<file path="src/rtl/door_lock_controller_if.sv">
// Keypad, door-sensor and lock/alarm signals between the lock controller and its surroundings.
// The master drives the keypad and door inputs; the slave (the controller) drives the lock and status outputs.
interface door_lock_controller_if;
  logic       key_valid;
  logic [3:0] key_digit;
  logic       lock_cmd;
  logic       magnetic_sensor;
  logic       door_alarm;
  logic       locked;
  logic       siren;
  logic       lockout;
  logic       unlock_ok;
  logic       attempt_fail;

  modport master (
    output key_valid, key_digit, lock_cmd, magnetic_sensor, door_alarm,
    input  locked, siren, lockout, unlock_ok, attempt_fail
  );

  modport slave (
    input  key_valid, key_digit, lock_cmd, magnetic_sensor, door_alarm,
    output locked, siren, lockout, unlock_ok, attempt_fail
  );
endinterface

</file>
<file path="src/rtl/door_lock_controller.sv">
// Keypad lock controller: code entry, auto/manual re-lock, wrong-code lockout, latched siren.
// Code result visible one cycle after the final strobe; no backpressure, strobes outside LOCKED/ALARM are dropped.
module door_lock_controller #(
  parameter int                      CODE_DIGITS    = 4,
  parameter logic [4*CODE_DIGITS-1:0] SECRET        = 16'h1234,
  parameter int                      MAX_FAILS      = 3,
  parameter int                      LOCKOUT_CYCLES = 16,
  parameter int                      AUTO_RELOCK    = 20,
  parameter int                      ENTRY_TIMEOUT  = 10
) (
  input logic                    clk,
  input logic                    reset,
  door_lock_controller_if.slave  io
);

  localparam int BW = 4 * CODE_DIGITS;
  localparam int CW = $clog2(CODE_DIGITS + 1);
  localparam int FW = $clog2(MAX_FAILS + 1);
  localparam int LW = $clog2(LOCKOUT_CYCLES + 1);
  localparam int RW = $clog2(AUTO_RELOCK + 1);
  localparam int IW = $clog2(ENTRY_TIMEOUT + 1);

  typedef enum logic [1:0] {
    ST_LOCKED   = 2'd0,
    ST_UNLOCKED = 2'd1,
    ST_LOCKOUT  = 2'd2,
    ST_ALARM    = 2'd3
  } state_t;

  state_t        state_q, state_d;
  logic [BW-1:0] buf_q, buf_d;
  logic [CW-1:0] cnt_q, cnt_d;
  logic [IW-1:0] idle_q, idle_d;
  logic [FW-1:0] fails_q, fails_d;
  logic [LW-1:0] lkout_q, lkout_d;
  logic [RW-1:0] relock_q, relock_d;
  logic          unlock_ok_q, unlock_ok_d;
  logic          attempt_fail_q, attempt_fail_d;

  logic          entry_ok;
  logic          key_take;
  logic          last_digit;
  logic          code_done;
  logic          code_match;
  logic [BW-1:0] code_word;

  always_ff @(posedge clk or posedge reset) begin
    if (reset) begin
      state_q        <= ST_LOCKED;
      buf_q          <= '0;
      cnt_q          <= '0;
      idle_q         <= '0;
      fails_q        <= '0;
      lkout_q        <= '0;
      relock_q       <= '0;
      unlock_ok_q    <= 1'b0;
      attempt_fail_q <= 1'b0;
    end else begin
      state_q        <= state_d;
      buf_q          <= buf_d;
      cnt_q          <= cnt_d;
      idle_q         <= idle_d;
      fails_q        <= fails_d;
      lkout_q        <= lkout_d;
      relock_q       <= relock_d;
      unlock_ok_q    <= unlock_ok_d;
      attempt_fail_q <= attempt_fail_d;
    end
  end

  always_comb begin
    state_d        = state_q;
    buf_d          = buf_q;
    cnt_d          = cnt_q;
    idle_d         = idle_q;
    fails_d        = fails_q;
    lkout_d        = lkout_q;
    relock_d       = relock_q;
    unlock_ok_d    = 1'b0;
    attempt_fail_d = 1'b0;

    entry_ok   = (state_q == ST_LOCKED) || (state_q == ST_ALARM);
    key_take   = entry_ok && io.key_valid;
    code_word  = (buf_q << 4) | BW'(io.key_digit);
    last_digit = (cnt_q == CW'(CODE_DIGITS - 1));
    code_done  = key_take && last_digit;
    code_match = (code_word == SECRET);

    // Digit collection; a completed code always leaves the buffer empty.
    if (key_take) begin
      idle_d = '0;
      if (last_digit) begin
        buf_d = '0;
        cnt_d = '0;
      end else begin
        buf_d = code_word;
        cnt_d = cnt_q + CW'(1);
      end
    end else if (entry_ok && (cnt_q != '0)) begin
      if (idle_q >= IW'(ENTRY_TIMEOUT - 1)) begin
        buf_d  = '0;
        cnt_d  = '0;
        idle_d = '0;
      end else begin
        idle_d = idle_q + IW'(1);
      end
    end

    case (state_q)
      ST_LOCKED: begin
        if (io.door_alarm) begin
          // The alarm wins over a same-cycle final digit, which is thrown away.
          state_d = ST_ALARM;
          buf_d   = '0;
          cnt_d   = '0;
          idle_d  = '0;
        end else if (code_done) begin
          if (code_match) begin
            state_d     = ST_UNLOCKED;
            unlock_ok_d = 1'b1;
            fails_d     = '0;
            relock_d    = '0;
          end else begin
            attempt_fail_d = 1'b1;
            if (fails_q >= FW'(MAX_FAILS - 1)) begin
              state_d = ST_LOCKOUT;
              fails_d = '0;
              lkout_d = '0;
            end else begin
              fails_d = fails_q + FW'(1);
            end
          end
        end
      end

      ST_UNLOCKED: begin
        if (!io.magnetic_sensor) begin
          relock_d = '0;
        end else if (io.lock_cmd || (relock_q >= RW'(AUTO_RELOCK - 1))) begin
          state_d  = ST_LOCKED;
          relock_d = '0;
        end else begin
          relock_d = relock_q + RW'(1);
        end
      end

      ST_LOCKOUT: begin
        if (io.door_alarm) begin
          state_d = ST_ALARM;
          lkout_d = '0;
        end else if (lkout_q >= LW'(LOCKOUT_CYCLES - 1)) begin
          state_d = ST_LOCKED;
          lkout_d = '0;
        end else begin
          lkout_d = lkout_q + LW'(1);
        end
      end

      ST_ALARM: begin
        // Wrong codes here are reported but never count toward lockout.
        if (code_done) begin
          if (code_match) begin
            state_d     = ST_UNLOCKED;
            unlock_ok_d = 1'b1;
            fails_d     = '0;
            relock_d    = '0;
          end else begin
            attempt_fail_d = 1'b1;
          end
        end
      end

      default: begin
        state_d = ST_LOCKED;
      end
    endcase
  end

  assign io.locked       = (state_q != ST_UNLOCKED);
  assign io.siren        = (state_q == ST_ALARM);
  assign io.lockout      = (state_q == ST_LOCKOUT);
  assign io.unlock_ok    = unlock_ok_q;
  assign io.attempt_fail = attempt_fail_q;

endmodule

</file>
<file path="src/flat_wrapper.sv">
// flat-port wrapper written by rule: the top's interface ports become plain ports
module door_lock_controller_flat 
#(
  parameter int                      CODE_DIGITS    = 4,
  parameter logic [4*CODE_DIGITS-1:0] SECRET        = 16'h1234,
  parameter int                      MAX_FAILS      = 3,
  parameter int                      LOCKOUT_CYCLES = 16,
  parameter int                      AUTO_RELOCK    = 20,
  parameter int                      ENTRY_TIMEOUT  = 10
)
  (clk, reset, io_key_valid, io_key_digit, io_lock_cmd, io_magnetic_sensor, io_door_alarm, io_locked, io_siren, io_lockout, io_unlock_ok, io_attempt_fail);
  door_lock_controller_if io_i ();
  input logic clk;
  input logic reset;
  input wire logic [$bits(io_i.key_valid)-1:0] io_key_valid;
  input wire logic [$bits(io_i.key_digit)-1:0] io_key_digit;
  input wire logic [$bits(io_i.lock_cmd)-1:0] io_lock_cmd;
  input wire logic [$bits(io_i.magnetic_sensor)-1:0] io_magnetic_sensor;
  input wire logic [$bits(io_i.door_alarm)-1:0] io_door_alarm;
  output wire logic [$bits(io_i.locked)-1:0] io_locked;
  output wire logic [$bits(io_i.siren)-1:0] io_siren;
  output wire logic [$bits(io_i.lockout)-1:0] io_lockout;
  output wire logic [$bits(io_i.unlock_ok)-1:0] io_unlock_ok;
  output wire logic [$bits(io_i.attempt_fail)-1:0] io_attempt_fail;
  assign io_i.key_valid = io_key_valid;
  assign io_i.key_digit = io_key_digit;
  assign io_i.lock_cmd = io_lock_cmd;
  assign io_i.magnetic_sensor = io_magnetic_sensor;
  assign io_i.door_alarm = io_door_alarm;
  assign io_locked = io_i.locked;
  assign io_siren = io_i.siren;
  assign io_lockout = io_i.lockout;
  assign io_unlock_ok = io_i.unlock_ok;
  assign io_attempt_fail = io_i.attempt_fail;
  door_lock_controller #(.CODE_DIGITS(CODE_DIGITS), .SECRET(SECRET), .MAX_FAILS(MAX_FAILS), .LOCKOUT_CYCLES(LOCKOUT_CYCLES), .AUTO_RELOCK(AUTO_RELOCK), .ENTRY_TIMEOUT(ENTRY_TIMEOUT)) u_core (.clk(clk), .reset(reset), .io(io_i));
endmodule
</file>
<file path="config.mk">
export PLATFORM = asap7
export DESIGN_NAME = door_lock_controller_flat
export DESIGN_NICKNAME = d
export VERILOG_FILES = /design/src/rtl/door_lock_controller_if.sv /design/src/rtl/door_lock_controller.sv /design/src/flat_wrapper.sv
export SDC_FILE = /design/constraint.sdc
export NUM_CORES = 1
export LEC_CHECK = 0
export BUFFER_PORTS_ARGS = -buffer_cell BUFx2_ASAP7_75t_R
export CORE_ASPECT_RATIO = 1.2
export CORE_MARGIN = 3
export CORE_UTILIZATION = 45
export CORNER = BC
export DETAILED_ROUTE_END_ITERATION = 10
export GPL_ROUTABILITY_DRIVEN = 0
export PLACE_DENSITY = 0.67
export SYNTH_ARGS = -nofsm -noshare
export SYNTH_HDL_FRONTEND = slang
export SYNTH_SLANG_ARGS = --single-unit
</file>
<file path="constraint.sdc">
# times in ps, capacitances in fF
create_clock -name clk -period 215 [get_ports clk]
set_clock_uncertainty 15 [all_clocks]
set_input_delay 10.75 -clock clk [delete_from_list [all_inputs] [get_ports clk]]
set_output_delay 10.75 -clock clk [all_outputs]
set_load 1 [all_outputs]
</file>
==> metrics.txt, run 1 <==
outcome finished clean; Clk Latency, worst-skew pair a little over 40 ps; I/O Buffers 14; Setup CP Type reg2reg; Max-slew headroom between 70% and 80%; area of the core about 57 um^2; Routed Antenna Nets 0; antenna fix cells 0; critical-path cell list BUFx3 > XNOR2x2 > NAND2x1 > NAND2x1 > OR2x4 > OAI22x1; CP startpoint u_core.state_q[0]; final number of setup-violating endpoints 0; drt wl/cell around 1.6 um; final worst slack slightly below 9 ps; Root Driver BUFx2; worst hold path type in2async; pwr dens 30200 nW/um^2; final-report max-slew violation count 0; fin area about 35 um^2; routed vias 1977; Internal 574 uW; Inserted Clock Buffers 5; # rows 30; Combinational Power Share between 50% and 60%; Initial DRC Count 73; Avg Inst Size Synth ~0.15 um^2; largest net degree at the start of global routing 35; IO Count 15; Avg Vias per Cell between 6 and 7; Die Wd 13.1 um; Die Area about 190 um^2; clock share of power 12.9%; Seq pwr share 33.7%; Starting Density between 40 and 50%; Peak VDD IR about 0.0063 V; fin crit period 206 ps; synth unique cells 30; H-tree depth 2; max incr delay on CP around 48 ps; most used cell, CP NAND2x1; Reg clk slew, reported paths roughly 27 ps; Worst R2R Setup Slack between 8 and 9 ps; worst reg2reg path depth 6; DPL Wire Length 375 um; Mapped Cells 183; crit end category register; highest clock rate 4850 MHz; max-capacitance violation count 0; CTS sink cnt 34; Final Hold Vio Count 0; measured slew at the worst slew-check pin approximately 79 ps; CP max stage cell DFFASRHQNx1; Setup TNS 0 ps; Largest delay share family, worst path simple AND/OR/NAND/NOR gates; routed wire length ~520 um; GRT Util Overall 3.42%; post-synthesis sequential area ratio 47.0%; Ys Warns 1; crit path buf inv count 1; RSZ-0062 raised after global routing false; dpl ws ~7.4 ps; switching part of the total 45.0%; peak fanout along the critical path 13; Seq cells post-synth 34; worst path required time 226 ps; Die Ht ~15 um; R2R Path Start u_core.state_q[0]; First-pass DRT Iterations 3; DRC violations left 0; fillers around 320; first-pass GRT wire length 872 um; CTS max path bufs 2; Critical Path AT 217 ps; Post-DP Area around 32 um^2; global route overflow 0; share of cells above drive strength 1 a little under a third; vias in the first global route between 1500 and 2000; Critical R2R Capture u_core.buf_q[3]; area grow syn2layout 26.2%; Final Cycle Share a little over nine tenths; reported net switching power 470 uW; P_leak about 0.016 uW; CP Launch Type register; nets@finish between 200 and 300; CTS tree done; cell area after synthesis about 27 um^2
[kinds of logic (layout without fill, tap and decap cells)]
group | Yosys count | after routing | synth area share, %
compound gates | 50 | 50 | 23.1
xor+xnor | 3 | 3 | 1.75
buf+inv | 30 | 83 | 6.16
flops | 34 | 34 | 47.0
other cells | 1 | 34 | 0.159
simple gates | 65 | 65 | 21.9
[power by group through the flow]
stage	Sequential (uW)	Clock [uW]	Combinational (uW)
after floorplan	353	0	477
after global placement	357	0	540
after detailed placement	359	0	542
after CTS	352	136	553
after global routing	358	144	586
final	352	135	558
[timing repair]
action / CTS / global route
resized for setup: 0 / 2
endpoints found under the hold margin: 51 / 0
hold buffers: 24 / 0
endpoints found under the setup margin: 0 / 14
setup buffers: 0 / 0
[cell usage in the layout (no fill, tap or decap), types with 3 or more instances in the layout]
cell type | Yosys | routed
BUFx3 | 2 | 14
INVx1 | 23 | 23
BUFx2 | 3 | 43
OAI22x1 | 14 | 14
AO21x1 | 6 | 6
OAI21x1 | 8 | 8
AND2x2 | 3 | 3
OR3x1 | 14 | 14
DFFASRHQNx1 | 34 | 34
AOI21x1 | 5 | 5
NAND2x1 | 15 | 14
TIEHIx1 | 1 | 34
NOR2x1 | 7 | 7
OA21x2 | 7 | 7
AO32x1 | 3 | 3
OR2x2 | 8 | 7
AND3x1 | 7 | 7
OR4x1 | 5 | 5
[sequential cells by signal, summed over array words and instances, names as in the netlist]
name / cells
u_core.buf_q: 12
u_core.relock_q: 5
u_core.idle_q: 4
u_core.lkout_q: 4
u_core.cnt_q: 3
u_core.fails_q: 2
u_core.state_q: 2
u_core.io.attempt_fail: 1
u_core.io.unlock_ok: 1
[per-stage QoR]
stage,utilization [%],total power (uW),instances,hold slack [ps]
finish,60.5,1040,329,1.06
global route,60.5,1090,329,0.439
CTS,60.3,1040,329,0.752
detailed placement,56.2,900,297,10.5
global placement,56.2,897,297,10.4
floorplan,-,830,216,-3.54
[worst max path at each step]
stage | cells past startpoint | to
2_1_floorplan | 8 | u_core.buf_q[6]
3_3_place_gp | 6 | u_core.buf_q[3]
3_5_place_dp | 6 | u_core.buf_q[3]
4_1_cts | 6 | u_core.buf_q[3]
5_1_grt | 6 | u_core.fails_q[1]
6_report | 6 | u_core.buf_q[3]
[worst min-delay path, stage by stage]
cell	delay, ps
BUFx2	10
BUFx2	12
BUFx2	12
INVx1	5
BUFx3	34
[final cells by class]
type	count	area (um^2)	share of cell area (%)
well taps	60	1.75	5.05
tie cells	34	1.49	4.29
repair buffers	52	3.99	11.5
clock buffers	5	0.365	1.05
clock inverters	3	0.248	0.715
multi-input cells	118	12.9	37.2
flip-flops and latches	34	12.9	37.2
inverters	23	1.01	2.90
[layer usage]
metal	vias to the layer above	GRT usage (%)	wire length [um]
M7	-	0	0
M6	0	0	0
M5	0	1.30	20
M4	17	1.40	32
M3	70	7.56	285
M2	1115	6.20	181
M1	775	-	-
[cell usage after synthesis (all sizes together)]
master,n,area [um^2]
OR4,6,0.627
NOR3,2,0.321
AO21,6,0.525
AOI211,1,0.175
TIEHI,1,0.0437
OA211,2,0.233
XNOR2,2,0.321
OR3,14,1.22
NOR2,7,0.612
OAI21,8,0.933
AOI21,5,0.583
DFFASRHQN,34,12.9
AO22,1,0.131
BUF,7,0.685
AO211,1,0.233
INV,23,1.01
OR2,8,0.700
OAI22,14,2.04
AO32,3,0.350
OR5,2,0.233
OA21,7,0.714
NAND2,15,1.31
AOI221,2,0.408
AND2,3,0.262
XOR2,1,0.160
AND4,1,0.102
AND3,7,0.612
Power figures use the tool's default switching activity.
==> run 2: changes to the inputs <==
--- a/config.mk
+++ b/config.mk
@@ -11,8 +11,6 @@
 export CORE_UTILIZATION = 45
 export CORNER = BC
 export DETAILED_ROUTE_END_ITERATION = 10
-export GPL_ROUTABILITY_DRIVEN = 0
-export PLACE_DENSITY = 0.67
 export SYNTH_ARGS = -nofsm -noshare
 export SYNTH_HDL_FRONTEND = slang
 export SYNTH_SLANG_ARGS = --single-unit
==> constraint.sdc (replaced) <==
# times in ps, capacitances in fF
create_clock -name clk -period 226 [get_ports clk]
set_clock_uncertainty 15 [all_clocks]
set_input_delay 11.3 -clock clk [delete_from_list [all_inputs] [get_ports clk]]
set_output_delay 11.3 -clock clk [all_outputs]
set_load 1 [all_outputs]
==> metrics.txt, run 2 (synthesis results as in run 1) <==
# rows 30; Die Area about 190 um^2; CP Launch Type register; Final Cycle Share just under 100%; area of the core 57.3 um^2; Avg Vias per Cell ~6; routed wire length about 520 um; Die Ht 14.6 um; Critical Path AT roughly 240 ps; # resized after CTS 0; vias in the first global route approximately 1800; global route overflow 0; CTS sink cnt 34; pwr dens a little under 30000 nW/um^2; commonest non-fill, non-tap cell in the layout BUFx2; Final Hold Vio Count 0; M3 wire len between 300 and 400 um; First-pass DRT Iterations 2; max reg flops 12; worst hold path type in2reg; Initial DRC Count between 70 and 80; GRT Util Overall under 10%; Setup CP Type reg2reg; DRC violations left 0; worst reg2reg path depth 6; setup bufs post-CTS 0; critical path capture point u_core.relock_q[4]; routed vias slightly below 2000; Root Driver BUFx2; nets@finish around 270; largest net degree at the start of global routing 35; Worst path depth 6; Inserted Clock Buffers 5; Reg clk slew, reported paths around 27 ps; R2R Path Start u_core.state_q[0]; Max-slew headroom 74.9%; Starting Density a little under half; biggest regs u_core.buf_q x12, u_core.relock_q x5; max-capacitance violation count 0; measured slew at the worst slew-check pin between 80 and 90 ps; antenna fix cells 0; RSZ-0062 raised after global routing false; crit path buf inv count 1; outcome finished clean; crit end category register; fillers 309; Placer Congestion 0.540; max incr delay on CP approximately 47 ps; final number of setup-violating endpoints 0; Routed Antenna Nets 0; fin crit period roughly 220 ps; DR WL M4 34 um; hold buffers post-CTS 21; first-pass GRT wire length approximately 860 um; CP startpoint u_core.state_q[0]; P_leak around 0.015 uW; Setup TNS 0 ps; CTS max path bufs 2; DPL Wire Length about 390 um; highest clock rate ~4600 MHz; area grow syn2layout 23.6%; peak fanout along the critical path 6; CP max stage cell DFFASRHQNx1; Worst R2R Setup Slack a little under 8 ps; most frequent cells in the layout BUFx2, DFFASRHQNx1, TIEHIx1; I/O Buffers 14; Clk Latency, worst-skew pair between 30 and 40 ps; H-tree depth 2; Peak VDD IR around 0.0060 V; drt wl/cell ~1.6 um; Final Util between 50 and 60%; worst path required time 250 ps; Critical R2R Capture u_core.relock_q[4]; WL M2 about 160 um; final-report max-slew violation count 0; Largest delay share family, worst path simple AND/OR/NAND/NOR gates; CTS tree done; IO Count 15; Top reg by flops u_core.buf_q; share of cells above drive strength 1 between 20% and 30%; Die Wd ~13 um; critical-path cell list XOR2x2 > OR4x1 > OR4x2 > AOI221x1 > OAI22x1 > BUFx2
run 2: area by class of cell:
cell class	count	area, um^2	share of cell area (%)
inverter	23	1.01	2.97
timing repair buffer	41	3.06	9.03
tie	34	1.49	4.39
tap	60	1.75	5.16
multi-input combinational	118	12.8	37.8
clock buffer	7	0.831	2.45
sequential	34	12.9	38.0
clock inverter	1	0.0729	0.215
run 2: worst min path at each step:
| stage | from | endpoint | slack, ps | cells after the start |
|---|---|---|---|---|
| finish | io_key_digit[1] | u_core.buf_q[1] | 1 | 6 |
| global route | io_door_alarm | u_core.state_q[1] | 0.06 | 4 |
| CTS | io_door_alarm | u_core.state_q[1] | 0.3 | 4 |
| detailed placement | io_key_digit[1] | u_core.buf_q[1] | 11 | 3 |
| global placement | io_key_digit[1] | u_core.buf_q[1] | 11 | 3 |
| floorplan | io_key_digit[0] | u_core.buf_q[0] | -3 | 2 |
run 2: power by group:
part | switching, uW | total [uW] | leakage [uW] | internal, uW
registers | 78.6 | 345 | 0.00365 | 267
logic | 274 | 488 | 0.0105 | 213
clock network | 82.1 | 174 | 0.000723 | 91.9
run 2: worst min-delay path: cells and delay by family:
kind | cells | cell delay, ps
buf+inv | 5 | 53
compound gates | 1 | 6
run 2: stage by stage:
stage	hold slack [ps]	worst slack [ps]	power, uW	instances	area (um^2)
global route	0.0569	1.04	1040	318	33.9
CTS	0.319	7.32	1010	317	33.8
detailed placement	11.3	15.1	829	288	31.4
finish	1.05	7.79	1010	318	33.9
global placement	10.8	17.1	822	288	31.4
floorplan	-2.99	11.1	790	216	28.9
run 2: metal layers:
metal,up-vias,share of wire (%),GRT usage (%)
M7,-,0,0
M6,0,0,0
M5,0,3.3,1.20
M4,18,6.5,1.40
M3,68,59,7.88
M2,1090,31,5.70
M1,753,-,-
==> run 3: changes to the inputs <==
--- a/config.mk
+++ b/config.mk
@@ -5,6 +5,7 @@
 export SDC_FILE = /design/constraint.sdc
 export NUM_CORES = 1
 export LEC_CHECK = 0
+export ABC_AREA = 1
 export BUFFER_PORTS_ARGS = -buffer_cell BUFx2_ASAP7_75t_R
 export CORE_ASPECT_RATIO = 1.2
 export CORE_MARGIN = 3
==> metrics.txt, run 3 <==
drt wl/cell between 1 and 1.5 um; RSZ-0062 raised after global routing false; first-pass GRT wire length 941 um; cell area after synthesis 32.0 um^2; top cells by area, synth DFFASRHQNx1, OAI21x1, NAND2x1, NOR2x1, INVx1; outcome finished clean; reported net switching power ~530 uW; Compound-Gate Fraction of Synth Area between 10% and 20%; First-pass DRT Iterations 4; Critical Path AT between 200 and 250 ps; CTS sink cnt 34; Placer Congestion about 0.53; routed wire length between 500 and 600 um; Avg Vias per Cell 5.45; final-report max-slew violation count 0; post-synthesis sequential area ratio between 40% and 50%; worst hold path type in2async; Mapped Cells between 200 and 250; fillers roughly 400; Setup CP Type reg2reg; synth cell count leaders INVx1, DFFASRHQNx1, NAND2x1; CTS tree done; switching part of the total 45.0%; Clk Latency, worst-skew pair approximately 38 ps; count leader, synth INVx1; Starting Density about 47%; final worst slack a little over 10 ps; Die Area 209 um^2; DPL Wire Length 439 um; Peak VDD IR 0.00656 V; Top reg by flops u_core.buf_q; DRC violations left 0; xor-xnor portion of the synthesized cell area roughly 3.5%; crit end category register; vias in the first global route between 2000 and 2500; pwr dens around 30000 nW/um^2; routed vias 2089; most frequent cells in the layout INVx1, BUFx2, DFFASRHQNx1, TIEHIx1, NAND2x1; Die Wd about 14 um; CP Launch Type register; P_leak 0.0192 uW; largest family of logic cells by synthesized area simple AND/OR/NAND/NOR gates; clock share of power between 10% and 20%; Reg clk slew, reported paths ~24 ps; antenna fix cells 0; area grow syn2layout 22.7%; Internal about 650 uW; Inserted Clock Buffers 5; area of the core 68.3 um^2; Synth async-reset ratio 100%; Avg Inst Size Synth ~0.14 um^2; Die Ht between 15 and 20 um; measured slew at the worst slew-check pin 85.9 ps; max reg flops 12; largest net degree at the start of global routing 35; adder-cell area share of the yosys netlist 0%; Initial DRC Count 28; final number of setup-violating endpoints 0; global route overflow 0; worst path required time around 230 ps; nets@finish 326; Synth top area share around 40%; share of cells above drive strength 1 25.9%; H-tree depth 2; dpl ws roughly 18 ps; peak fanout along the critical path 11; Setup TNS 0 ps; Seq cells post-synth 34; synth unique cells 26; Yosys top cell by area DFFASRHQNx1; I/O Buffers 14; max-capacitance violation count 0; post-synthesis simple-gate area fraction 31.7%; biggest regs u_core.buf_q x12, u_core.relock_q x5; Combinational Power Share roughly 56%; Root Driver BUFx2; Most used DFF post-synth DFFASRHQNx1; Final Cycle Share approximately 95%; Ys Warns 1; Routed Antenna Nets 0; fin crit period roughly 220 ps; # rows 33; GRT Util Overall between 3 and 4%; Final Hold Vio Count 0; Seq pwr share a little under a third; CTS max path bufs 2; highest clock rate approximately 4600 MHz; Max-slew headroom 73.2%; IO Count 15
[run 3: metal layers]
metal	wire [um]	share of wire, %	vias to the layer above	GRT usage (%)
M1	-	-	881	-
M5	19	3.5	0	1.14
M6	0	0	0	0
M4	28	5.1	11	1.17
M7	0	0	-	0
M2	218	40	1146	6.87
M3	280	51	51	7.05
[run 3: path summary, 6_finish.rpt]
| check | start | to | slack, ps | depth (start not counted) |
|---|---|---|---|---|
| min in group clk | io_door_alarm | u_core.state_q[1] | 2 | 5 |
| setup / recovery | u_core.state_q[1] | u_core.buf_q[1] | 10 | 8 |
| hold / removal | reset | u_core.io.attempt_fail | 2 | 5 |
| hold reg to reg | u_core.buf_q[8] | u_core.buf_q[8] | 27 | 1 |
| setup reg to reg | u_core.state_q[1] | u_core.buf_q[1] | 10 | 8 |
| max in group asynchronous | reset | u_core.relock_q[4] | 166 | 5 |
[run 3: repair_timing]
action	4_1_cts	5_1_grt
setup endpoints to repair	0	0
hold buffers	15	0
gates resized for setup	0	0
setup buffers	0	0
hold endpoints to repair	47	0
[run 3: final cells by class]
cell class | instances | area (um^2) | share of cell area (%)
Multi-Input combinational cell | 159 | 16.9 | 42.9
Tie cell | 34 | 1.49 | 3.78
Sequential cell | 34 | 12.9 | 32.8
Timing Repair Buffer | 44 | 3.54 | 9.02
Clock buffer | 8 | 0.846 | 2.15
Tap cell | 66 | 1.92 | 4.90
Inverter | 38 | 1.75 | 4.45
[run 3: cells by family (layout without fill, tap and decap cells)]
kind of cell | count (synthesis) | in the layout
AO/OA/AOI/OAI | 48 | 48
XOR/XNOR | 7 | 7
buffers and inverters | 42 | 90
flip-flops | 34 | 34
other | 1 | 34
AND/OR/NAND/NOR | 104 | 104
[run 3: power by group through the flow]
stage	logic, uW	registers, uW	clock network (uW)
global route	697	360	171
CTS	666	355	165
detailed placement	657	362	0
global placement	657	361	0
finish	661	355	161
floorplan	537	368	0
[run 3: through the flow]
stage | hold slack, ps | total power [uW] | std cells | util, % | cell area (um^2)
final | 2.08 | 1180 | 383 | 57.5 | 39.3
after global routing | 1.53 | 1230 | 383 | 57.5 | 39.3
after CTS | 0.661 | 1190 | 383 | 57.5 | 39.3
after global placement | 15.1 | 1020 | 360 | 54.7 | 37.4
after detailed placement | 15.2 | 1020 | 360 | 54.7 | 37.4
after floorplan | 0.217 | 905 | 269 | - | 33.5
[run 3: critical path, stage by stage, from the launching register on]
cell         delay (ps)
DFFASRHQNx1          57
NAND2x1              20
NAND2x2              21
NAND2x2              17
BUFx3                25
NOR2x1               14
NAND2x1               7
BUFx2                14
OAI22x1              10
